This run uses the ASAP7 PDK with modified .lib files. The gates' delay, capacitance and power values were changed, so the results differ from those of the original ASAP7. The other PDK files (.lef, .gds, wire RC) are unchanged.

<file path="config.mk">
export PLATFORM = asap7
export DESIGN_NAME = umi_tx_serializer_flat
export DESIGN_NICKNAME = d
export VERILOG_FILES = /design/src/rtl/umi_tx_serializer_pkg.sv /design/src/rtl/umi_tx_serializer_if.sv /design/src/rtl/umi_tx_serializer_beat_counter.sv /design/src/rtl/umi_tx_serializer.sv /design/src/flat_wrapper.sv
export SDC_FILE = /design/constraint.sdc
export NUM_CORES = 1
export LEC_CHECK = 0
export ABC_AREA = 1
export BUFFER_PORTS_ARGS = -buffer_cell BUFx2_ASAP7_75t_R
export CORE_MARGIN = 1.5
export CORE_UTILIZATION = 30
export CORNER = TC
export DETAILED_ROUTE_END_ITERATION = 12
export GPL_TIMING_DRIVEN = 0
export PLACE_DENSITY = 0.54
export SYNTH_ARGS = -nofsm -noshare
export SYNTH_HDL_FRONTEND = slang
export SYNTH_SLANG_ARGS = --single-unit
export TC_NLDM_LIB_FILES = /design/modified/asap7sc7p5t_AO_RVT_TT_nldm_211120.lib /design/modified/asap7sc7p5t_INVBUF_RVT_TT_nldm_220122.lib /design/modified/asap7sc7p5t_OA_RVT_TT_nldm_211120.lib /design/modified/asap7sc7p5t_SIMPLE_RVT_TT_nldm_211120.lib /design/modified/asap7sc7p5t_SEQ_RVT_TT_nldm_220123.lib
</file>
<file path="constraint.sdc">
# times in ps, capacitances in fF
create_clock -name clk -period 220 [get_ports clk]
set_clock_uncertainty 5 [all_clocks]
set_input_delay 44 -clock clk [delete_from_list [all_inputs] [get_ports clk]]
set_output_delay 44 -clock clk [all_outputs]
set_load 10 [all_outputs]
</file>
<file path="src/rtl/umi_tx_serializer_pkg.sv">
// Shared definitions for the UMI transmit serializer: default widths,
// FSM state encoding and a helper for sizing the beat counter.
package umi_tx_serializer_pkg;

  localparam int AW_DEF = 64;
  localparam int PW_DEF = 4 * AW_DEF;
  localparam int OW_DEF = AW_DEF;

  // IDLE: nothing held. SEND: a packet is held and beats are being offered.
  typedef enum logic {
    IDLE = 1'b0,
    SEND = 1'b1
  } state_t;

  // Beat counter width; a single-beat packet still gets a 1-bit counter.
  function automatic int cnt_width(input int nbeats);
    return (nbeats > 1) ? $clog2(nbeats) : 1;
  endfunction

endpackage

</file>
<file path="src/rtl/umi_tx_serializer_if.sv">
// Packet-in / beat-out handshake bundle around the serializer.
// master: the environment (packer side drives packets, link side drives ready).
// slave:  the serializer itself.
interface umi_tx_serializer_if
  import umi_tx_serializer_pkg::*;
#(
  parameter int PW = PW_DEF,
  parameter int OW = OW_DEF
);

  logic          packet_valid;
  logic [PW-1:0] packet_in;
  logic          packet_ready;
  logic          beat_valid;
  logic [OW-1:0] beat_data;
  logic          beat_first;
  logic          beat_last;
  logic          beat_ready;
  logic          busy;

  modport master (
    output packet_valid, packet_in, beat_ready,
    input  packet_ready, beat_valid, beat_data, beat_first, beat_last, busy
  );

  modport slave (
    input  packet_valid, packet_in, beat_ready,
    output packet_ready, beat_valid, beat_data, beat_first, beat_last, busy
  );

endinterface

</file>
<file path="src/rtl/umi_tx_serializer_beat_counter.sv">
// Beat index counter shared with the receive-side deserializer.
// clear returns to beat 0; inc steps one beat but saturates at NBEATS-1,
// so the index can never leave 0..NBEATS-1.
module umi_tx_serializer_beat_counter #(
  parameter int NBEATS = 4,
  parameter int CW     = 2
) (
  input  logic clk,
  input  logic nreset,
  input  logic clear,
  input  logic inc,
  output logic first,
  output logic last
);

  logic [CW-1:0] cnt;

  // Beat index: clear has priority over increment.
  always_ff @(posedge clk or negedge nreset) begin
    if (!nreset)
      cnt <= '0;
    else if (clear)
      cnt <= '0;
    else if (inc && !last)
      cnt <= cnt + CW'(1);
  end

  assign first = (cnt == '0);
  assign last  = (cnt == CW'(NBEATS - 1));

endmodule

</file>
<file path="src/rtl/umi_tx_serializer.sv">
// UMI transmit serializer: captures one PW-bit packet per handshake and
// emits it as NBEATS beats of OW bits, least-significant beat first.
// A new packet is accepted in the same cycle the last beat leaves, so
// back-to-back packets stream with no idle beat in between.
module umi_tx_serializer
  import umi_tx_serializer_pkg::*;
#(
  parameter int AW = AW_DEF,
  parameter int PW = 4 * AW,
  parameter int OW = AW
) (
  input logic             clk,
  input logic             nreset,
  umi_tx_serializer_if.slave io
);

  localparam int NBEATS = PW / OW;
  localparam int CW     = cnt_width(NBEATS);

  // The packet must split into whole beats.
  if ((PW % OW) != 0 || NBEATS < 1) begin : g_bad_width
    $error("umi_tx_serializer: PW must be a non-zero multiple of OW");
  end

  state_t        state;
  logic [PW-1:0] shreg;
  logic          cnt_first;
  logic          cnt_last;
  logic          accept_in;
  logic          beat_adv;
  logic          last_adv;

  // Outputs are decoded from registered state only; in IDLE all flags are 0.
  assign io.beat_valid = (state == SEND);
  assign io.busy       = (state == SEND);
  assign io.beat_first = (state == SEND) && cnt_first;
  assign io.beat_last  = (state == SEND) && cnt_last;
  assign io.beat_data  = shreg[OW-1:0];

  // Ready depends only on state and downstream ready, never on packet_valid.
  assign io.packet_ready = (state == IDLE) || (io.beat_last && io.beat_ready);

  assign accept_in = io.packet_valid && io.packet_ready;
  assign beat_adv  = io.beat_valid && io.beat_ready;
  assign last_adv  = beat_adv && io.beat_last;

  // Restart at beat 0 on every load and when the final beat leaves.
  umi_tx_serializer_beat_counter #(
    .NBEATS (NBEATS),
    .CW     (CW)
  ) u_cnt (
    .clk    (clk),
    .nreset (nreset),
    .clear  (accept_in || last_adv),
    .inc    (beat_adv),
    .first  (cnt_first),
    .last   (cnt_last)
  );

  // FSM: go to SEND on a load, drop to IDLE only when the last beat leaves
  // without a replacement packet arriving in the same cycle.
  always_ff @(posedge clk or negedge nreset) begin
    if (!nreset) begin
      state <= IDLE;
    end else begin
      case (state)
        IDLE:    if (accept_in) state <= SEND;
        SEND:    if (last_adv && !accept_in) state <= IDLE;
        default: state <= IDLE;
      endcase
    end
  end

  if (NBEATS > 1) begin : g_shift
    // Datapath: load a whole packet, then shift right one beat per accepted
    // non-final beat so the current beat always sits in the low OW bits.
    always_ff @(posedge clk or negedge nreset) begin
      if (!nreset)
        shreg <= '0;
      else if (accept_in)
        shreg <= io.packet_in;
      else if (beat_adv && !io.beat_last)
        shreg <= {{OW{1'b0}}, shreg[PW-1:OW]};
    end
  end else begin : g_hold
    // Datapath: single-beat packets make this a plain pipeline register.
    always_ff @(posedge clk or negedge nreset) begin
      if (!nreset)
        shreg <= '0;
      else if (accept_in)
        shreg <= io.packet_in;
    end
  end

endmodule

</file>
<file path="src/flat_wrapper.sv">
// flat-port wrapper written by rule: the top's interface ports become plain ports
module umi_tx_serializer_flat import umi_tx_serializer_pkg::*;
#(
  parameter int AW = AW_DEF,
  parameter int PW = 4 * AW,
  parameter int OW = AW
)
  (clk, nreset, io_packet_valid, io_packet_in, io_beat_ready, io_packet_ready, io_beat_valid, io_beat_data, io_beat_first, io_beat_last, io_busy);
  umi_tx_serializer_if #(.PW(PW), .OW(OW)) io_i ();
  input logic clk;
  input logic nreset;
  input wire logic [$bits(io_i.packet_valid)-1:0] io_packet_valid;
  input wire logic [$bits(io_i.packet_in)-1:0] io_packet_in;
  input wire logic [$bits(io_i.beat_ready)-1:0] io_beat_ready;
  output wire logic [$bits(io_i.packet_ready)-1:0] io_packet_ready;
  output wire logic [$bits(io_i.beat_valid)-1:0] io_beat_valid;
  output wire logic [$bits(io_i.beat_data)-1:0] io_beat_data;
  output wire logic [$bits(io_i.beat_first)-1:0] io_beat_first;
  output wire logic [$bits(io_i.beat_last)-1:0] io_beat_last;
  output wire logic [$bits(io_i.busy)-1:0] io_busy;
  assign io_i.packet_valid = io_packet_valid;
  assign io_i.packet_in = io_packet_in;
  assign io_i.beat_ready = io_beat_ready;
  assign io_packet_ready = io_i.packet_ready;
  assign io_beat_valid = io_i.beat_valid;
  assign io_beat_data = io_i.beat_data;
  assign io_beat_first = io_i.beat_first;
  assign io_beat_last = io_i.beat_last;
  assign io_busy = io_i.busy;
  umi_tx_serializer #(.AW(AW), .PW(PW), .OW(OW)) u_core (.clk(clk), .nreset(nreset), .io(io_i));
endmodule
</file>
<file path="asap7_excerpts/config.mk">
# Excerpt of asap7/config.mk
# The design's config.mk overrides what is set with ?=.
export DONT_USE_CELLS          = *x1p*_ASAP7* *xp*_ASAP7*
export DONT_USE_CELLS          += SDF* ICG*
export IO_PLACER_H             ?= M4
export IO_PLACER_V             ?= M5
export MIN_ROUTING_LAYER       ?= M2
export MIN_CLK_ROUTING_LAYER   ?= M4
export MAX_ROUTING_LAYER       ?= M7
</file>
<file path="asap7_excerpts/tech.lef">
# Excerpt of asap7/lef/asap7_tech_1x_201209.lef
LAYER M2
  TYPE ROUTING ;
  DIRECTION HORIZONTAL ;
  WIDTH 0.018 ;
  PITCH 0.045 0.036 ;
END M2
LAYER M3
  TYPE ROUTING ;
  DIRECTION VERTICAL ;
  PITCH 0.036 ;
  WIDTH 0.018 ;
END M3
LAYER M4
  TYPE ROUTING ;
  DIRECTION HORIZONTAL ;
  PITCH 0.048 ;
  WIDTH 0.024 ;
END M4
LAYER M5
  TYPE ROUTING ;
  DIRECTION VERTICAL ;
  PITCH 0.048 ;
  WIDTH 0.024 ;
END M5
LAYER M6
  TYPE ROUTING ;
  DIRECTION HORIZONTAL ;
  PITCH 0.064 ;
  WIDTH 0.032 ;
END M6
LAYER M7
  TYPE ROUTING ;
  DIRECTION VERTICAL ;
  PITCH 0.064 ;
  WIDTH 0.032 ;
  TYPE ROUTING ;
  DIRECTION VERTICAL ;
END M7
# Excerpt of asap7/lef/asap7sc7p5t_28_R_1x_220121a.lef
SITE asap7sc7p5t
  CLASS CORE ;
  SIZE 0.054 BY 0.270 ;
END asap7sc7p5t
</file>
<file path="asap7_excerpts/setRC.tcl">
# Excerpt of asap7/setRC.tcl
# Resistance in kohm and capacitance in fF, per um of wire. Final timing uses extracted values instead.
set_layer_rc -layer M2 -resistance 4.62311E-02 -capacitance 1.84542E-01
set_layer_rc -layer M3 -resistance 3.63251E-02 -capacitance 1.53955E-01
set_layer_rc -layer M4 -resistance 2.03083E-02 -capacitance 1.89434E-01
set_layer_rc -layer M5 -resistance 1.93005E-02 -capacitance 1.71593E-01
set_layer_rc -layer M6 -resistance 1.18619E-02 -capacitance 1.76146E-01
set_layer_rc -layer M7 -resistance 1.25311E-02 -capacitance 1.47030E-01
set_wire_rc -signal -resistance 3.23151E-02 -capacitance 1.73323E-01
set_wire_rc -clock -resistance 5.13971E-02 -capacitance 1.44549E-01
</file>
<file path="asap7_excerpts/modified/cells.lib">
/* modified .lib (not the original values) */
/* Excerpt of the modified library that the flow read. Cells: for some kinds of gate, the type with
   the most instances after synthesis of the first run. It also covers part of the worst setup path
   after synthesis of the first run. Some of that path's arcs have their delay table, with only the
   index points near the path's slews and loads. The other tables are samples, cut to their first
   index points. All files have the units and conditions of the first. Other cells, attributes and
   tables are omitted. */
/* /design/modified/asap7sc7p5t_AO_RVT_TT_nldm_211120.lib (modified) */
library (asap7sc7p5t_AO_RVT_TT_nldm_211120) {
  delay_model : table_lookup;
  capacitive_load_unit (1,ff);
  leakage_power_unit : "1pW";
  time_unit : "1ps";
  voltage_unit : "1V";
  nom_voltage : 0.7;
  lu_table_template (delay_template_7x7_x1) {
    variable_1 : input_net_transition;
    variable_2 : total_output_net_capacitance;
  }
  cell (AOI21x1_ASAP7_75t_R) {
    area : 0.11664;
    leakage_power () {
      value : 74.9058;
    }
    pin (Y) {
      direction : output;
      function : "(!A1 * !B) + (!A2 * !B)";
      max_capacitance : 23.04;
      timing () {
        related_pin : "A1";
        timing_sense : negative_unate;
        timing_type : combinational;
        cell_rise (delay_template_7x7_x1) {
          index_1 ("5, 10");
          index_2 ("0.36, 0.72, 1.44");
          values ( \
            "10.28, 12.2025, 15.8965", \
            "11.8491, 13.7534, 17.4695" \
          );
        }
      }
    }
    pin (A1) {
      direction : input;
      capacitance : 1.1459;
    }
    pin (A2) {
      direction : input;
      capacitance : 0.992188;
    }
    pin (B) {
      direction : input;
      capacitance : 1.1684;
    }
  }
}
/* /design/modified/asap7sc7p5t_INVBUF_RVT_TT_nldm_220122.lib (modified) */
library (asap7sc7p5t_INVBUF_RVT_TT_nldm_211120) {
  lu_table_template (delay_template_7x7_x1) {
    variable_1 : input_net_transition;
    variable_2 : total_output_net_capacitance;
  }
  cell (BUFx2_ASAP7_75t_R) {
    area : 0.0729;
    leakage_power () {
      value : 129.605;
    }
    pin (Y) {
      direction : output;
      function : "A";
      max_capacitance : 92.16;
      timing () {
        related_pin : "A";
        timing_sense : positive_unate;
        timing_type : combinational;
        cell_fall (delay_template_7x7_x1) {
          index_1 ("10, 20");
          index_2 ("5.76, 11.52");
          values ( \
            "18.5173, 24.8084", \
            "20.8101, 27.1675" \
          );
        }
      }
    }
    pin (A) {
      direction : input;
      capacitance : 0.646478;
    }
  }
  cell (INVx1_ASAP7_75t_R) {
    area : 0.04374;
    leakage_power () {
      value : 43.9966;
    }
    pin (Y) {
      direction : output;
      function : "!A";
      max_capacitance : 46.08;
      timing () {
        related_pin : "A";
        timing_sense : negative_unate;
        timing_type : combinational;
        cell_rise (delay_template_7x7_x1) {
          index_1 ("10, 20");
          index_2 ("11.52, 23.04");
          values ( \
            "62.2442, 117.097", \
            "66.6006, 121.612" \
          );
        }
      }
    }
    pin (A) {
      direction : input;
      capacitance : 0.849301;
    }
  }
}
/* /design/modified/asap7sc7p5t_OA_RVT_TT_nldm_211120.lib (modified) */
library (asap7sc7p5t_OA_RVT_TT_nldm_211120) {
  lu_table_template (delay_template_7x7_x1) {
    variable_1 : input_net_transition;
    variable_2 : total_output_net_capacitance;
  }
  power_lut_template (power_template_7x7_x1) {
    variable_1 : input_transition_time;
    variable_2 : total_output_net_capacitance;
  }
  cell (OAI22x1_ASAP7_75t_R) {
    area : 0.1458;
    leakage_power () {
      value : 190.02;
    }
    pin (Y) {
      direction : output;
      function : "(!A1 * !A2) + (!B1 * !B2)";
      max_capacitance : 46.08;
      timing () {
        related_pin : "A1";
        timing_sense : negative_unate;
        timing_type : combinational;
        cell_rise (delay_template_7x7_x1) {
          index_1 ("5, 10");
          index_2 ("0.72, 1.44, 2.88");
          values ( \
            "8.87873, 11.4205, 16.3833", \
            "9.94986, 12.4992, 17.5025" \
          );
        }
      }
      internal_power () {
        related_pin : "B2";
        when : "(!A1 * A2 * !B1)";
        rise_power (power_template_7x7_x1) {
          index_1 ("5, 10");
          index_2 ("0.72, 1.44, 2.88");
          values ( \
            "0.562834, 0.564063, 0.566345", \
            "0.553924, 0.554139, 0.560279" \
          );
        }
      }
    }
    pin (A1) {
      direction : input;
      capacitance : 1.08097;
    }
    pin (A2) {
      direction : input;
      capacitance : 1.22028;
    }
    pin (B1) {
      direction : input;
      capacitance : 0.988535;
    }
    pin (B2) {
      direction : input;
      capacitance : 1.13301;
    }
  }
}
/* /design/modified/asap7sc7p5t_SIMPLE_RVT_TT_nldm_211120.lib (modified) */
library (asap7sc7p5t_SIMPLE_RVT_TT_nldm_211120) {
  lu_table_template (delay_template_7x7_x1) {
    variable_1 : input_net_transition;
    variable_2 : total_output_net_capacitance;
  }
  power_lut_template (power_template_7x7_x1) {
    variable_1 : input_transition_time;
    variable_2 : total_output_net_capacitance;
  }
  cell (AND2x2_ASAP7_75t_R) {
    area : 0.08748;
    leakage_power () {
      value : 160.271;
    }
    pin (Y) {
      direction : output;
      function : "(A * B)";
      max_capacitance : 92.16;
    }
    pin (A) {
      direction : input;
      capacitance : 0.744322;
    }
    pin (B) {
      direction : input;
      capacitance : 0.810536;
    }
  }
  cell (AND3x1_ASAP7_75t_R) {
    area : 0.08748;
    pin (Y) {
      direction : output;
      function : "(A * B * C)";
      max_capacitance : 46.08;
      timing () {
        related_pin : "A";
        timing_sense : positive_unate;
        timing_type : combinational;
        cell_rise (delay_template_7x7_x1) {
          index_1 ("80, 160, 320");
          index_2 ("5.76, 11.52");
          values ( \
            "66.0352, 91.5036", \
            "76.4414, 101.894", \
            "91.3463, 116.74" \
          );
        }
      }
    }
    pin (A) {
      direction : input;
      capacitance : 0.908223;
    }
    pin (B) {
      direction : input;
      capacitance : 0.851643;
    }
    pin (C) {
      direction : input;
      capacitance : 0.850527;
    }
  }
  cell (NAND2x1_ASAP7_75t_R) {
    area : 0.08748;
    leakage_power () {
      value : 58.3907;
    }
    pin (Y) {
      direction : output;
      function : "(!A) + (!B)";
      max_capacitance : 46.08;
      timing () {
        related_pin : "A";
        timing_sense : negative_unate;
        timing_type : combinational;
        cell_rise (delay_template_7x7_x1) {
          index_1 ("5, 10, 20");
          index_2 ("0.72, 1.44");
          values ( \
            "11.6224, 14.9423", \
            "13.5436, 16.9725", \
            "17.6408, 21.005" \
          );
        }
      }
    }
    pin (A) {
      direction : input;
      capacitance : 1.51498;
    }
    pin (B) {
      direction : input;
      capacitance : 1.51521;
    }
  }
  cell (NOR2x1_ASAP7_75t_R) {
    area : 0.08748;
    leakage_power () {
      value : 51.6996;
    }
    pin (Y) {
      direction : output;
      function : "(!A * !B)";
      max_capacitance : 46.08;
      timing () {
        related_pin : "A";
        timing_sense : negative_unate;
        timing_type : combinational;
        cell_rise (delay_template_7x7_x1) {
          index_1 ("5, 10");
          index_2 ("0.72, 1.44, 2.88");
          values ( \
            "6.17244, 8.03836, 11.7142", \
            "7.17242, 9.05307, 12.7481" \
          );
        }
      }
      internal_power () {
        related_pin : "B";
        rise_power (power_template_7x7_x1) {
          index_1 ("5, 10");
          index_2 ("0.72, 1.44");
          values ( \
            "0.328437, 0.334873", \
            "0.318024, 0.327928" \
          );
        }
      }
    }
    pin (A) {
      direction : input;
      capacitance : 1.50204;
    }
    pin (B) {
      direction : input;
      capacitance : 1.52577;
    }
  }
  cell (OR2x2_ASAP7_75t_R) {
    area : 0.08748;
    leakage_power () {
      value : 79.5986;
    }
    pin (Y) {
      direction : output;
      function : "(A) + (B)";
      max_capacitance : 92.16;
      timing () {
        related_pin : "A";
        timing_sense : positive_unate;
        timing_type : combinational;
        cell_rise (delay_template_7x7_x1) {
          index_1 ("5, 10, 20");
          index_2 ("1.44, 2.88");
          values ( \
            "15.139, 17.8995", \
            "16.5825, 19.356", \
            "19.3378, 22.0755" \
          );
        }
      }
    }
    pin (A) {
      direction : input;
      capacitance : 0.633396;
    }
    pin (B) {
      direction : input;
      capacitance : 0.650955;
    }
  }
  cell (TIEHIx1_ASAP7_75t_R) {
    area : 0.04374;
    leakage_power () {
      value : 0.569941;
    }
    pin (H) {
      direction : output;
      function : "1";
    }
  }
}
/* /design/modified/asap7sc7p5t_SEQ_RVT_TT_nldm_220123.lib (modified) */
library (asap7sc7p5t_SEQ_RVT_TT_nldm_220123) {
  lu_table_template (delay_template_7x7) {
    variable_1 : input_net_transition;
    variable_2 : total_output_net_capacitance;
  }
  power_lut_template (passive_power_template_7x1) {
    variable_1 : input_transition_time;
  }
  cell (DFFASRHQNx1_ASAP7_75t_R) {
    area : 0.37908;
    leakage_power () {
      value : 147.163;
    }
    pin (QN) {
      direction : output;
      function : "IQN";
      max_capacitance : 46.08;
      timing () {
        related_pin : "CLK";
        timing_sense : non_unate;
        timing_type : rising_edge;
        cell_fall (delay_template_7x7) {
          index_1 ("5, 10");
          index_2 ("0.72, 1.44");
          values ( \
            "42.3762, 47.0877", \
            "43.7625, 48.4849" \
          );
        }
      }
    }
    pin (CLK) {
      direction : input;
      capacitance : 0.587882;
      internal_power () {
        when : "(!D * !RESETN * !SETN * !QN)";
        rise_power (passive_power_template_7x1) {
          index_1 ("5, 10");
          values ( \
            "0.427222, 0.422573" \
          );
        }
      }
    }
    pin (D) {
      direction : input;
      capacitance : 0.713332;
    }
    pin (RESETN) {
      direction : input;
      capacitance : 0.939533;
    }
    pin (SETN) {
      direction : input;
      capacitance : 1.3709;
    }
    ff (IQN,IQNN) {
      clear : "!SETN";
      clocked_on : "CLK";
      next_state : "!D";
      preset : "!RESETN";
    }
  }
}
</file>
Results with the modified .lib:
; ---- Yosys cells after proc, flatten, opt, wreduce, memory -nomap -nowiden
; Cells that the tools add are included.
[totals]
out_inout_bits = 69
reg_bits = 259
input_bits = 260
[classes]
n_bitwise = 1
n_eq_ne = 1
n_mux = 7
n_addsub = 1
n_reduce_logical = 17
[ops]
columns = cell, count
row1 = two-way mux 256 bit, 2
row2 = logical AND 1 bit, 9
row3 = two-way mux 2 bit, 2
row4 = nonzero test 2 bit, 2
row5 = logical NOT 1 bit, 3
row6 = "adder 2 x 1 -> 2 bit, second input constant", 1
row7 = "== test 2 bit, second input constant", 1
row8 = logical NOT 2 bit, 1
row9 = logical OR 1 bit, 2
row10 = two-way mux 1 bit, 2
row11 = case mux 1 bit (2 select lines), 1
row12 = NOT 1 bit, 1

; ---- Longest topological paths before layout
; Gate-level depths: netlist of the first run.
[logic_depth]
depth_word = 9
mapped_depth = 10
ltp_nobuf = 6

; ---- By module
; A second synthesis of the first run with hierarchy kept.
[hier_totals]
hier_cells = 1620
area_unflattened_um2 = 221.893
[modules_own_cells]
columns = module, n_inst, cells_per_inst, area_each_um2
row1 = umi_tx_serializer, 1, 1605, 220.041
row2 = umi_tx_serializer_beat_counter, 1, 15, 1.852

; ---- Worst setup path after synthesis of the first run
; OpenSTA, ideal clock, no wires.
[synth_path]
path_type = reg2out
from = reg u_core.state (netlist: u_core.io.beat_valid)
to = out io_beat_first
n_path_buf = 1
arrival_time_ps = 220.6
required_time_ps = 171.0
slack_ps = -49.6
stages_incl_launch_ff = 4
path_cell_list = DFFASRHQNx1 BUFx2 INVx1 AND3x1
[synth_between]
elab_chain_len = 1
[synth_rtl]
columns = element, line
row1 = start: declaration, umi_tx_serializer.sv:25  ; state_t state;
row2 = start signal: assignment, umi_tx_serializer.sv:64  ; state <= IDLE;
row3 = start signal: assignment, umi_tx_serializer.sv:67  ; IDLE: if (accept_in) state <= SEND;
row4 = start signal: assignment, umi_tx_serializer.sv:68  ; SEND: if (last_adv && !accept_in) state <= IDLE;
row5 = logical AND 1 bit, umi_tx_serializer.sv:36  ; assign io.beat_first = (state == SEND) && cnt_first;
row6 = end: declaration, flat_wrapper.sv:18  ; output wire logic [$bits(io_i.beat_first)-1:0] io_beat_first;
; No other way between the ends.

; ---- Worst setup path in the final report of the first run
[layout_path]
from = reg u_core.u_cnt.cnt[1]
to = out io_packet_ready
[layout_between]
elab_chain_len = 4
[layout_rtl]
columns = element, line
row1 = start: declaration, umi_tx_serializer_beat_counter.sv:16  ; logic [CW-1:0] cnt;
row2 = start signal: assignment, umi_tx_serializer_beat_counter.sv:25  ; cnt <= cnt + CW'(1);
row3 = == test 2 bit, umi_tx_serializer_beat_counter.sv:29  ; assign last = (cnt == CW'(NBEATS - 1));
row4 = logical AND 1 bit, umi_tx_serializer.sv:37  ; assign io.beat_last = (state == SEND) && cnt_last;
row5 = logical AND 1 bit, umi_tx_serializer.sv:41  ; assign io.packet_ready = (state == IDLE) || (io.beat_last && io.beat_ready);
row6 = logical OR 1 bit, umi_tx_serializer.sv:41
row7 = end: declaration, flat_wrapper.sv:15  ; output wire logic [$bits(io_i.packet_ready)-1:0] io_packet_ready;
; No other way between the ends.

; ---- The excerpt's cells in the synthesized netlist of the first run
[synth_cell_usage]
columns = cell, count, area_um2
row1 = NOR2x1, 453, 39.628
row2 = DFFASRHQNx1, 259, 98.182
row3 = OAI22x1, 253, 36.887
row4 = INVx1, 200, 8.748
row5 = BUFx2, 120, 8.748
row6 = OR2x2, 66, 5.774
row7 = NAND2x1, 5, 0.437
row8 = AOI21x1, 1, 0.117
row9 = AND2x2, 1, 0.087
row10 = AND3x1, 1, 0.087
row11 = TIEHIx1, 1, 0.044
row12 = other types (9), 51, 5.511
row13 = all cells, 1411, 204.251

; ---- Cell delays on the worst setup path before layout of the first run
; OpenSTA, ideal clock, no wires.
[synth_path_start]
path_type = reg2out
launch_clock_arrival_ps = 0.0
[synth_arcs]
columns = cell, arc, edge_in_out, in_slew_ps, output_load_fF, arc_delay_ps, t_out_ps
row1 = DFFASRHQNx1, CLK to QN, rise to fall, 0.0, 0.65, 40.5, 40.5
row2 = BUFx2, A to Y, fall to fall, 16.6, 5.83, 20.1, 60.6
row3 = INVx1, A to Y, fall to rise, 15.6, 12.30, 68.4, 129.0
row4 = AND3x1, A to Y, rise to rise, 132.2, 10.00, 91.6, 220.6
[synth_path_end]
arrival_time_ps = 220.6
required_time_ps = 171.0
slack_ps = -49.6

Results with the modified .lib:
==> summary.md, run 1 <==
| Metric | Value |
|---|---|
| Status | `finished, violations left` |
| Violated checks | `setup timing` |
| Share of synthesized flip-flops with an asynchronous set or reset | `1.000` |
| Power density cells | `~34000 nW/µm²` |
| Die height | `29.09 µm` |
| Inst Count DP | `about 2200` |
| Synthesis Warnings | `1` |
| Endpoint arrival time on the critical path | `195 ps` |
| Area of the core region | `674.6 µm²` |
| First-pass iteration count of the detailed router | `6` |
| DRC viols | `0` |
| Violation count after the first detailed-route iteration | `approximately 150` |
| Least-Margin Pin Slew | `between 200 and 250 ps` |
| Post-route setup slack | `-23.71 ps` |
| Die Width | `29.09 µm` |
| Largest net degree at the start of global routing | `80` |
| Most frequent cells in the layout | `BUFx2 (580), NOR2x1 (348), DFFASRHQNx1 (259), TIEHIx1 (259), OAI22x1 (253)` |
| Crit-path cells | `BUFx3 -> NOR2x2 -> AOI21x1 -> INVx2 -> BUFx6f` |
| Critical-path cell with the highest stage delay | `DFFASRHQNx1` |
| Total inserted antenna cells | `0` |
| Global-route wire length before repair | `~9 mm` |
| CP max FO | `3` |
| Most frequently used flop master after synthesis | `DFFASRHQNx1` |
| Crit path from | `u_core.u_cnt.cnt[1]$_DFFE_PN0P_` |
| Crit end category | `output port` |
| Layout cell share with drive strength beyond 1 | `0.4441` |
| Vias per cell | `roughly 6` |
| Total length of routed wires | `6.065 mm` |
| Clock period minus worst slack | `243.7 ps` |
| WL M4 | `375 µm` |
| Hpwl dp | `between 4 and 5 mm` |
| Achievable clock frequency | `4103 MHz` |
| Std-Cell Rows | `96` |
| Clock buffers created by TritonCTS | `16` |
| Count of distinct cell types in the synthesized netlist | `20` |
| Total of endpoints with negative setup slack in the final report | `249` |
| Post-route fraction of the period consumed by the critical path | `1.108` |
| Post-Synthesis Cells | `roughly 1400` |
| TritonCTS clock tree | `done` |
| R2R cell count | `13` |
| Startpoint of the most critical register-to-register path | `u_core.u_cnt.cnt[1]$_DFFE_PN0P_` |
| Fraction of power consumed by combinational cells | `0.543` |
| Power share of the clock group | `0.109` |
| Detailed-routed wire length on M3 | `2.974 mm` |
| Net Sw Frac | `0.3851` |
| Worst setup slack for register-to-register paths | `-23 ps` |
| Insertion delay of the later-clocked pin in the worst-skew pair | `~58 ps` |
| Commonest non-fill, non-tap cell in the layout | `BUFx2` |
| Cell Count, Final, Fillers Out | `2639` |
| Number of synthesized register bits | `~260` |
| Length of routed wiring on M2 | `between 2 and 2.5 mm` |
| Path type of the worst setup path | `flip-flop to output port` |
| Hold Crit Class | `input port to flip-flop` |
| Post-synthesis sequential area ratio | `0.4807` |
| Residual overflow from global routing | `0` |
| TritonCTS sink count | `259` |
| Final Slew Violations | `0` |
| Critical path data required time | `171 ps` |
| Endpoint of the worst setup timing path | `io_packet_ready` |
| Average cell area after synthesis | `0.1448 µm²` |
| Final RePlAce weighted congestion | `0.5909` |
| Final Hold Vio Count | `0` |
| Clk root buf | `BUFx8` |
| Proportion of power drawn by flip-flops and latches | `0.349` |
| Number of routed nets with antenna violations | `0` |
| Average wire per cell in the routed design | `around 2.3 µm` |
| Slew headroom | `0.2592` |
| Final net count | `2649` |
| Clock input transition at the sequential cells of the worst setup and hold paths | `21 ps` |
| P&R area growth vs syn | `53.20%` |
| Worst-case vdd ir drop | `0.01079 V` |
| Leakage power | `209.8 nW` |
| Setup repair after global routing missed its margin | `true` |
| Buffers added on ports | `328` |
| End of the worst register-to-register path | `u_core.shreg[175]$_DFFE_PN0P_` |
| Via count of the first global-routing pass | `15266` |
| Count of vias placed by the detailed router | `about 16000` |
| Largest incremental delay on the critical path | `45 ps` |
| Area of the mapped netlist | `204.3 µm²` |
| Area of the die | `846.3 µm²` |
| Count of max-cap constraint violations | `0` |
| Clock Path Buffers | `3` |
| Starting Density | `0.3028` |
| Setup crit start kind | `flip-flop` |
| Net switching power of the design | `4.087 mW` |
| Int Power | `6.527 mW` |
| Global-route usage over all layers | `0.08341` |
| I/O pin total | `329` |
| Layout Utilization | `0.4638` |
| H-tree levels | `1` |
-- how the worst min path moves through the flow --
stage	startpoint	to	depth (start not counted)
after floorplan	nreset	u_core.io.beat_valid$_DFF_PN0_	0
after global placement	u_core.shreg[220]$_DFFE_PN0P_	u_core.shreg[220]$_DFFE_PN0P_	1
after detailed placement	nreset	u_core.shreg[75]$_DFFE_PN0P_	1
after CTS	io_packet_in[88]	u_core.shreg[88]$_DFFE_PN0P_	4
after global routing	io_packet_in[104]	u_core.shreg[104]$_DFFE_PN0P_	4
final	io_packet_in[80]	u_core.shreg[80]$_DFFE_PN0P_	4
-- stage by stage --
stage	instance area [µm²]	TNS (ps)	power, mW	hold WS [ps]	worst slack (ps)
after floorplan	215.9	-727.8	7.090	21.86	-5.901
after global placement	246.8	-64334	7.722	43.87	-258.3
after detailed placement	248.2	-9440	7.742	41.73	-45.33
after CTS	303.7	-1948	10.30	0.01842	-21.79
after global routing	312.9	-4776	10.90	0.1931	-29.87
final	312.9	-3338	10.61	1.268	-23.71
-- power groups by stage --
stage	registers, mW	logic (mW)	clock network (mW)
6_report	3.70	5.76	1.15
3_3_place_gp	3.77	3.95	0
2_1_floorplan	3.69	3.40	0
3_5_place_dp	3.76	3.98	0
4_1_cts	3.73	5.39	1.17
5_1_grt	3.74	5.95	1.21
-- per-layer routing --
layer	vias up	share of wire	track usage
M7	-	0	0
M4	227	0.062	0.01563
M5	0	0.045	0.02386
M2	8805	0.40	0.1953
M6	0	0	0
M3	730	0.49	0.1718
M1	6095	-	-
-- cell families after synthesis --
kind of cell | after synthesis | share of synthesized area
AO/OA/AOI/OAI | 262 | 0.1857
buffers and inverters | 360 | 0.1065
flip-flops | 259 | 0.4807
other | 1 | 0.0002141
AND/OR/NAND/NOR | 529 | 0.2269
-- cells in the mapped netlist, drive strengths merged (2+ instances only) --
library cell / n / area [µm²]
BUF: 159 / 12.95
OAI22: 253 / 36.89
DFFASRHQN: 259 / 98.18
OAI21: 7 / 0.8165
INV: 201 / 8.806
NAND2: 5 / 0.4374
NOR2: 453 / 39.63
OR2: 66 / 5.774
OR3: 2 / 0.1750
-- cell type report --
class,instances,area [µm²]
repair buffers,717,70.00
tie cells,259,11.33
clock inverters,7,0.7873
well taps,241,7.028
multi-input cells,791,90.57
inverters,201,8.952
flip-flops and latches,259,98.18
clock buffers,20,5.642
plain buffers,144,20.43
fillers,3466,361.7
-- repair_timing --
item / in CTS / in global routing
endpoints found under the setup margin: 289 / 305
setup buffers: 81 / 58
gates cloned: 39 / 8
pin swaps: 61 / 66
resized for setup: 459 / 169
hold endpoints to repair: 237 / 4
hold buffers: 216 / 4
-- worst max-delay path: cells and delay by family, from the launching register on --
family,cells,cell delay (ps)
buffers and inverters,3,53
DFF,1,45
AOI/OAI and AO/OA,1,25
and+or+nand+nor,1,9
-- sequential cells by signal, indices dropped and copies added (netlist names) --
| name | cells |
|---|---|
| u_core.io.beat_valid | 1 |
| u_core.u_cnt.cnt | 2 |
| u_core.shreg | 256 |
(Power assumes the default switching activity.)
==> inputs of run 2 (changes only) <==
--- a/config.mk
+++ b/config.mk
@@ -12,7 +12,6 @@
 export CORNER = TC
 export DETAILED_ROUTE_END_ITERATION = 12
 export GPL_TIMING_DRIVEN = 0
-export PLACE_DENSITY = 0.54
 export SYNTH_ARGS = -nofsm -noshare
 export SYNTH_HDL_FRONTEND = slang
 export SYNTH_SLANG_ARGS = --single-unit
Results with the modified .lib:
==> summary.md, run 2 (synthesis results as in run 1) <==
| Metric | Value |
|---|---|
| Leakage power | `211.8 nW` |
| Insertion delay of the later-clocked pin in the worst-skew pair | `58 ps` |
| H-tree levels | `1` |
| Final Slew Violations | `0` |
| TritonCTS clock tree | `done` |
| Total length of routed wires | `5.883 mm` |
| R2R cell count | `12` |
| Cell family with the largest share of critical-path delay | `buffers and inverters` |
| Die Width | `29.09 µm` |
| Setup crit start kind | `flip-flop` |
| Hold Crit Class | `input port to flip-flop` |
| Inst Count DP | `2241` |
| Die height | `a little under 30 µm` |
| Flip-flop count of the largest register, all copies and words added | `about 260` |
| Critical path buffer and inverter count | `3` |
| Slew headroom | `0.1596` |
| Global-route usage over all layers | `0.07882` |
| Power density cells | `roughly 34000 nW/µm²` |
| Most frequent cells in the layout | `BUFx2 (543), NOR2x1 (342), DFFASRHQNx1 (259), TIEHIx1 (259), OAI22x1 (253)` |
| Critical-path cell with the highest stage delay | `DFFASRHQNx1` |
| Achievable clock frequency | `4086 MHz` |
| Setup repair after global routing missed its margin | `true` |
| Total of endpoints with negative setup slack in the final report | `247` |
| Count of max-cap constraint violations | `0` |
| Power Total | `~10 mW` |
| Hold endpoint | `u_core.shreg[233]$_DFFE_PN0P_` |
| Length of routed wiring on M2 | `2.301 mm` |
| Origin of the worst min-delay path | `io_packet_in[233]` |
| Layout cell share with drive strength beyond 1 | `0.4389` |
| Vias per cell | `6.034` |
| TritonCTS sink count | `between 200 and 300` |
| Clock input transition at the sequential cells of the worst setup and hold paths | `16 ps` |
| Area of the die | `846.3 µm²` |
| Global-route wire length before repair | `8.591 mm` |
| Clk root buf | `BUFx8` |
| Startpoint of the most critical register-to-register path | `u_core.u_cnt.cnt[1]$_DFFE_PN0P_` |
| WL M4 | `398 µm` |
| Least-Margin Pin Slew | `268.9 ps` |
| Residual overflow from global routing | `0` |
| Final Hold Vio Count | `0` |
| P&R area growth vs syn | `51.55%` |
| Via count of the first global-routing pass | `between 15000 and 20000` |
| Buffers added on ports | `328` |
| Count of vias placed by the detailed router | `about 16000` |
| Path type of the worst setup path | `flip-flop to output port` |
| CP max FO | `4` |
| Std-Cell Rows | `96` |
| Violated checks | `setup timing` |
| End of the worst register-to-register path | `u_core.shreg[20]$_DFFE_PN0P_` |
| Cell Count, Final, Fillers Out | `2606` |
| Register with the most flip-flops | `u_core.shreg` |
| Worst-case vdd ir drop | `0.01292 V` |
| Endpoint arrival time on the critical path | `196 ps` |
| Largest net degree at the start of global routing | `just over 80` |
| Crit-path cells | `BUFx3 -> NOR2x2 -> AOI21x1 -> INVx2 -> BUFx6f` |
| Starting Density | `0.3028` |
| Hold path cells | `3` |
| Commonest non-fill, non-tap cell in the layout | `BUFx2` |
| Clock period minus worst slack | `244.7 ps` |
| Critical path data required time | `171 ps` |
| Area of the core region | `674.6 µm²` |
| First-pass iteration count of the detailed router | `4` |
| Clock buffers created by TritonCTS | `16` |
| Crit end category | `output port` |
| Final net count | `2618` |
| Average wire per cell in the routed design | `2.257 µm` |
| Post-route fraction of the period consumed by the critical path | `1.112` |
| Post-route setup slack | `-24.75 ps` |
| Clock Path Buffers | `3` |
| Number of routed nets with antenna violations | `0` |
| Status | `finished, violations left` |
| I/O pin total | `329` |
| Worst setup slack for register-to-register paths | `-24 ps` |
| Violation count after the first detailed-route iteration | `141` |
| Final RePlAce weighted congestion | `0.5608` |
| Detailed-routed wire length on M3 | `about 2.9 mm` |
| Largest incremental delay on the critical path | `49 ps` |
| Hpwl dp | `4.237 mm` |
| Total inserted antenna cells | `0` |
| # fillers | `3218` |
| DRC viols | `0` |
==> run 2: worst register-to-register path: cells and delay by family (launching register included) <==
kind	cells	stage delay [ps]
DFF	1	49
and+or+nand+nor	3	38
AOI/OAI and AO/OA	2	36
buffers and inverters	7	100
==> run 2: worst max-delay path by stage <==
| stage | slack [ps] | endpoint | startpoint | cells past startpoint |
|---|---|---|---|---|
| 6_report | -25 | io_packet_ready | u_core.u_cnt.cnt[1]$_DFFE_PN0P_ | 5 |
| 5_1_grt | -34 | io_packet_ready | u_core.u_cnt.cnt[1]$_DFFE_PN0P_ | 5 |
| 4_1_cts | -22 | io_packet_ready | u_core.u_cnt.cnt[1]$_DFFE_PN0P_ | 5 |
| 3_5_place_dp | -43 | u_core.shreg[154]$_DFFE_PN0P_ | u_core.u_cnt.cnt[1]$_DFFE_PN0P_ | 8 |
| 3_3_place_gp | -244 | u_core.shreg[139]$_DFFE_PN0P_ | nreset | 1 |
| 2_1_floorplan | -6 | u_core.shreg[128]$_DFFE_PN0P_ | u_core.u_cnt.cnt[1]$_DFFE_PN0P_ | 7 |
==> run 2: stage by stage <==
step | cell area (µm²) | TNS [ps] | hold slack (ps) | setup WS, ps | util
after floorplan | 215.9 | -727.8 | 21.86 | -5.901 | -
final | 309.5 | -3244 | 2.639 | -24.75 | 0.4588
after global placement | 246.8 | -63314 | 43.93 | -244.2 | 0.3658
after detailed placement | 248.2 | -8923 | 37.33 | -43.50 | 0.3679
after CTS | 288.7 | -1139 | 0.01078 | -22.42 | 0.4280
after global routing | 309.5 | -5369 | 0.06514 | -33.82 | 0.4588
==> run 2: routing by layer <==
layer,vias up,share of wire,global-route usage
M7,-,0,0
M6,0,0,0
M5,0,0.051,0.02493
M4,237,0.068,0.01626
M3,778,0.49,0.1618
M2,8678,0.39,0.1816
M1,6031,-,-
==> run 2: cell type report <==
cell class,instances,area [µm²],share of cell area
inverters,201,8.894,0.02873
clock buffers,20,5.686,0.01837
well taps,241,7.028,0.02270
flip-flops and latches,259,98.18,0.3172
clock inverters,5,0.3937,0.001272
multi-input cells,791,90.92,0.2937
repair buffers,689,68.21,0.2203
tie cells,259,11.33,0.03660
plain buffers,141,18.90,0.06105
==> run 2: report_power, final <==
part	switching, mW	total, mW	internal (mW)
logic	2.89	5.63	2.74
clock network	0.607	1.13	0.524
registers	0.526	3.69	3.17
==> run 2: timing repair <==
item,CTS,global route
hold buffers,183,6
setup buffers,40,104
pin swaps,67,107
endpoints found under the setup margin,273,315
gates cloned,22,17
endpoints found under the hold margin,218,6
gates resized for setup,355,277
==> inputs of run 3 (changes only) <==
--- a/config.mk
+++ b/config.mk
@@ -5,7 +5,7 @@
 export SDC_FILE = /design/constraint.sdc
 export NUM_CORES = 1
 export LEC_CHECK = 0
-export ABC_AREA = 1
+export ABC_AREA = 0
 export BUFFER_PORTS_ARGS = -buffer_cell BUFx2_ASAP7_75t_R
 export CORE_MARGIN = 1.5
 export CORE_UTILIZATION = 30
Results with the modified .lib:
==> summary.md, run 3 <==
| Metric | Value |
|---|---|
| Area of the mapped netlist | `197.6 µm²` |
| Crit end category | `output port` |
| Cell type with the largest total area after synthesis | `DFFASRHQNx1` |
| Std-Cell Rows | `94` |
| Clock Path Buffers | `3` |
| Length of routed wiring on M2 | `2.450 mm` |
| Proportion of power drawn by flip-flops and latches | `0.414` |
| Clock input transition at the sequential cells of the worst setup and hold paths | `15 ps` |
| Violated checks | `setup timing` |
| Worst-case vdd ir drop | `approximately 0.01 V` |
| Critical-path cell with the highest stage delay | `DFFASRHQNx1` |
| Average cell area after synthesis | `0.1579 µm²` |
| Clock buffers created by TritonCTS | `16` |
| Cell types with the largest area share after synthesis | `DFFASRHQNx1 (50%), AO21x1 (7.0%), AND4x1 (6.7%)` |
| Least-Margin Pin Slew | `approximately 210 ps` |
| Flip-flop count of the largest register, all copies and words added | `256` |
| Via count of the first global-routing pass | `15034` |
| Slew headroom | `0.3309` |
| Count of max-cap constraint violations | `0` |
| DRC viols | `0` |
| Total of endpoints with negative setup slack in the final report | `261` |
| Buffers added on ports | `327` |
| Global-route usage over all layers | `0.08942` |
| Cell family with the largest share of critical-path delay | `buffers and inverters` |
| I/O pin total | `329` |
| CP max FO | `4` |
| Post-route fraction of the period consumed by the critical path | `1.154` |
| Cell Count, Final, Fillers Out | `2326` |
| Violation count after the first detailed-route iteration | `270` |
| Largest net degree at the start of global routing | `90` |
| Most frequent cells in the layout | `BUFx2 (571), DFFASRHQNx1 (259), TIEHIx1 (259)` |
| Vias per cell | `6.893` |
| Setup crit start kind | `flip-flop` |
| H-tree levels | `1` |
| First-pass iteration count of the detailed router | `4` |
| Largest incremental delay on the critical path | `50 ps` |
| Int Power | `between 6 and 7 mW` |
| Endpoint arrival time on the critical path | `205 ps` |
| WL M4 | `566 µm` |
| Post-placement cell area | `242.1 µm²` |
| Setup repair after global routing missed its margin | `true` |
| # fillers | `3177` |
| Count of distinct cell types in the synthesized netlist | `26` |
| Average wire per cell in the routed design | `~2.7 µm` |
| Crit-path cells | `BUFx6f -> INVx6 -> BUFx12f -> BUFx12f -> AND3x4 -> BUFx6f` |
| Achievable clock frequency | `roughly 3900 MHz` |
| Residual overflow from global routing | `0` |
| Clock period minus worst slack | `253.9 ps` |
| Global-route wire length before repair | `a little over 9 mm` |
| Critical path data required time | `171 ps` |
| Critical path buffer and inverter count | `5` |
| Worst Setup Slack post-DPL | `-34.16 ps` |
| Post-Synthesis Cells | `1252` |
| Leakage power | `180.3 nW` |
| Status | `finished, violations left` |
| Starting Density | `0.3036` |
| Most numerous cell in the Yosys netlist | `DFFASRHQNx1` |
| Origin of the worst min-delay path | `io_packet_in[0]` |
| Layout cell share with drive strength beyond 1 | `0.4258` |
| Register with the most flip-flops | `u_core.shreg` |
| Final Hold Vio Count | `0` |
| Insertion delay of the later-clocked pin in the worst-skew pair | `between 60 and 70 ps` |
| Area of the core region | `651.0 µm²` |
| Share of synthesized flip-flops with an asynchronous set or reset | `1.000` |
| Hold Crit Class | `input port to flip-flop` |
| Die height | `28.67 µm` |
| Most frequently used flop master after synthesis | `DFFASRHQNx1` |
| Hpwl dp | `between 4 and 5 mm` |
| Uppermost metal layer occupied by signal nets | `M5` |
| Final Slew Violations | `0` |
| Final RePlAce weighted congestion | `0.5820` |
| Area occupied by multi-input gates | `80.51 µm²` |
| Die Width | `28.67 µm` |
| Hold path cells | `2` |
| Net switching power of the design | `around 3.9 mW` |
| Area of the die | `between 800 and 900 µm²` |
| P&R area growth vs syn | `41.19%` |
| Count of vias placed by the detailed router | `16033` |
| Number of synthesized register bits | `between 200 and 300` |
| Design area | `279.0 µm²` |
| Detailed-routed wire length on M3 | `3.058 mm` |
| Fraction of power consumed by combinational cells | `0.482` |
| TritonCTS clock tree | `done` |
| Top-area cell type share of the netlist area | `0.4968` |
| Area taken by flip-flops and latches | `98.18 µm²` |
| End of the worst register-to-register path | `u_core.shreg[158]$_DFFE_PN0P_` |
| Path type of the worst setup path | `flip-flop to output port` |
| Top post-synthesis cells by count | `DFFASRHQNx1 (259), AO21x1 (158), BUFx2 (149)` |
| Crit path from | `u_core.io.beat_valid$_DFF_PN0_` |
| Clk root buf | `BUFx8` |
| Hold endpoint | `u_core.shreg[0]$_DFFE_PN0P_` |
| Inst Count DP | `2075` |
| Commonest non-fill, non-tap cell in the layout | `BUFx2` |
| Net Sw Frac | `0.3609` |
| Total inserted antenna cells | `0` |
| Number of routed nets with antenna violations | `0` |
| Post-synthesis sequential area ratio | `0.4968` |
| Power share of the clock group | `0.104` |
| TritonCTS sink count | `259` |
| Worst setup slack for register-to-register paths | `-34 ps` |
| Final net count | `about 2300` |
| Power density cells | `slightly below 40000 nW/µm²` |
| R2R cell count | `10` |
| Synthesis Warnings | `1` |
| Post-route setup slack | `-33.91 ps` |
| Total length of routed wires | `6.370 mm` |
| Startpoint of the most critical register-to-register path | `u_core.io.beat_valid$_DFF_PN0_` |
[run 3: through the flow]
stage	utilization	total power [mW]	TNS [ps]	hold WS [ps]
global route	0.4286	11.23	-7113	0.08578
detailed placement	0.3718	9.114	-6514	52.90
global placement	0.3704	9.080	-60860	52.17
CTS	0.4209	10.83	-4615	0.03022
floorplan	-	8.343	-657.2	21.86
finish	0.4286	10.94	-5408	2.579
[run 3: worst max path at each step]
stage                     slack, ps  depth (start not counted)                            to
after floorplan                  -6                          5                  io_beat_last
after detailed placement        -34                          6                 io_beat_first
final                           -34                          6                 io_beat_first
after global routing            -42                          6                 io_beat_first
after CTS                       -38                          6                 io_beat_first
after global placement         -232                          1  u_core.shreg[44]$_DFFE_PN0P_
[run 3: final cells by class]
class | instances | share of cell area
plain buffers | 193 | 0.08501
clock buffers | 23 | 0.02032
clock inverters | 5 | 0.001620
inverters | 68 | 0.01097
multi-input cells | 727 | 0.2885
flip-flops and latches | 259 | 0.3518
well taps | 236 | 0.02466
tie cells | 259 | 0.04060
repair buffers | 556 | 0.1764
[run 3: cell families after synthesis]
| family | synth area share |
|---|---|
| AOI/OAI and AO/OA | 0.3034 |
| xor gates and xnor gates | 0.0008114 |
| buffers and inverters | 0.09723 |
| DFF | 0.4968 |
| other | 0.0002213 |
| and+or+nand+nor | 0.1016 |
[run 3: power groups by stage]
stage	Sequential [mW]	Combinational, mW	Clock (mW)
2_1_floorplan	4.46	3.89	0
5_1_grt	4.57	5.47	1.19
6_report	4.53	5.28	1.13
3_5_place_dp	4.57	4.54	0
3_3_place_gp	4.58	4.50	0
4_1_cts	4.53	5.15	1.15
[run 3: what timing repair did]
item,in CTS,in global routing
endpoints found under the setup margin,263,285
pin swaps,47,57
hold buffers,146,8
resized for setup,243,65
cloned,22,7
hold endpoints to repair,203,8
setup buffers,28,20
[run 3: per-layer routing]
metal	vias up	track usage
M5	0	0.02528
M2	8983	0.2102
M3	1017	0.1808
M6	0	0
M1	5806	-
M7	-	0
M4	227	0.02052
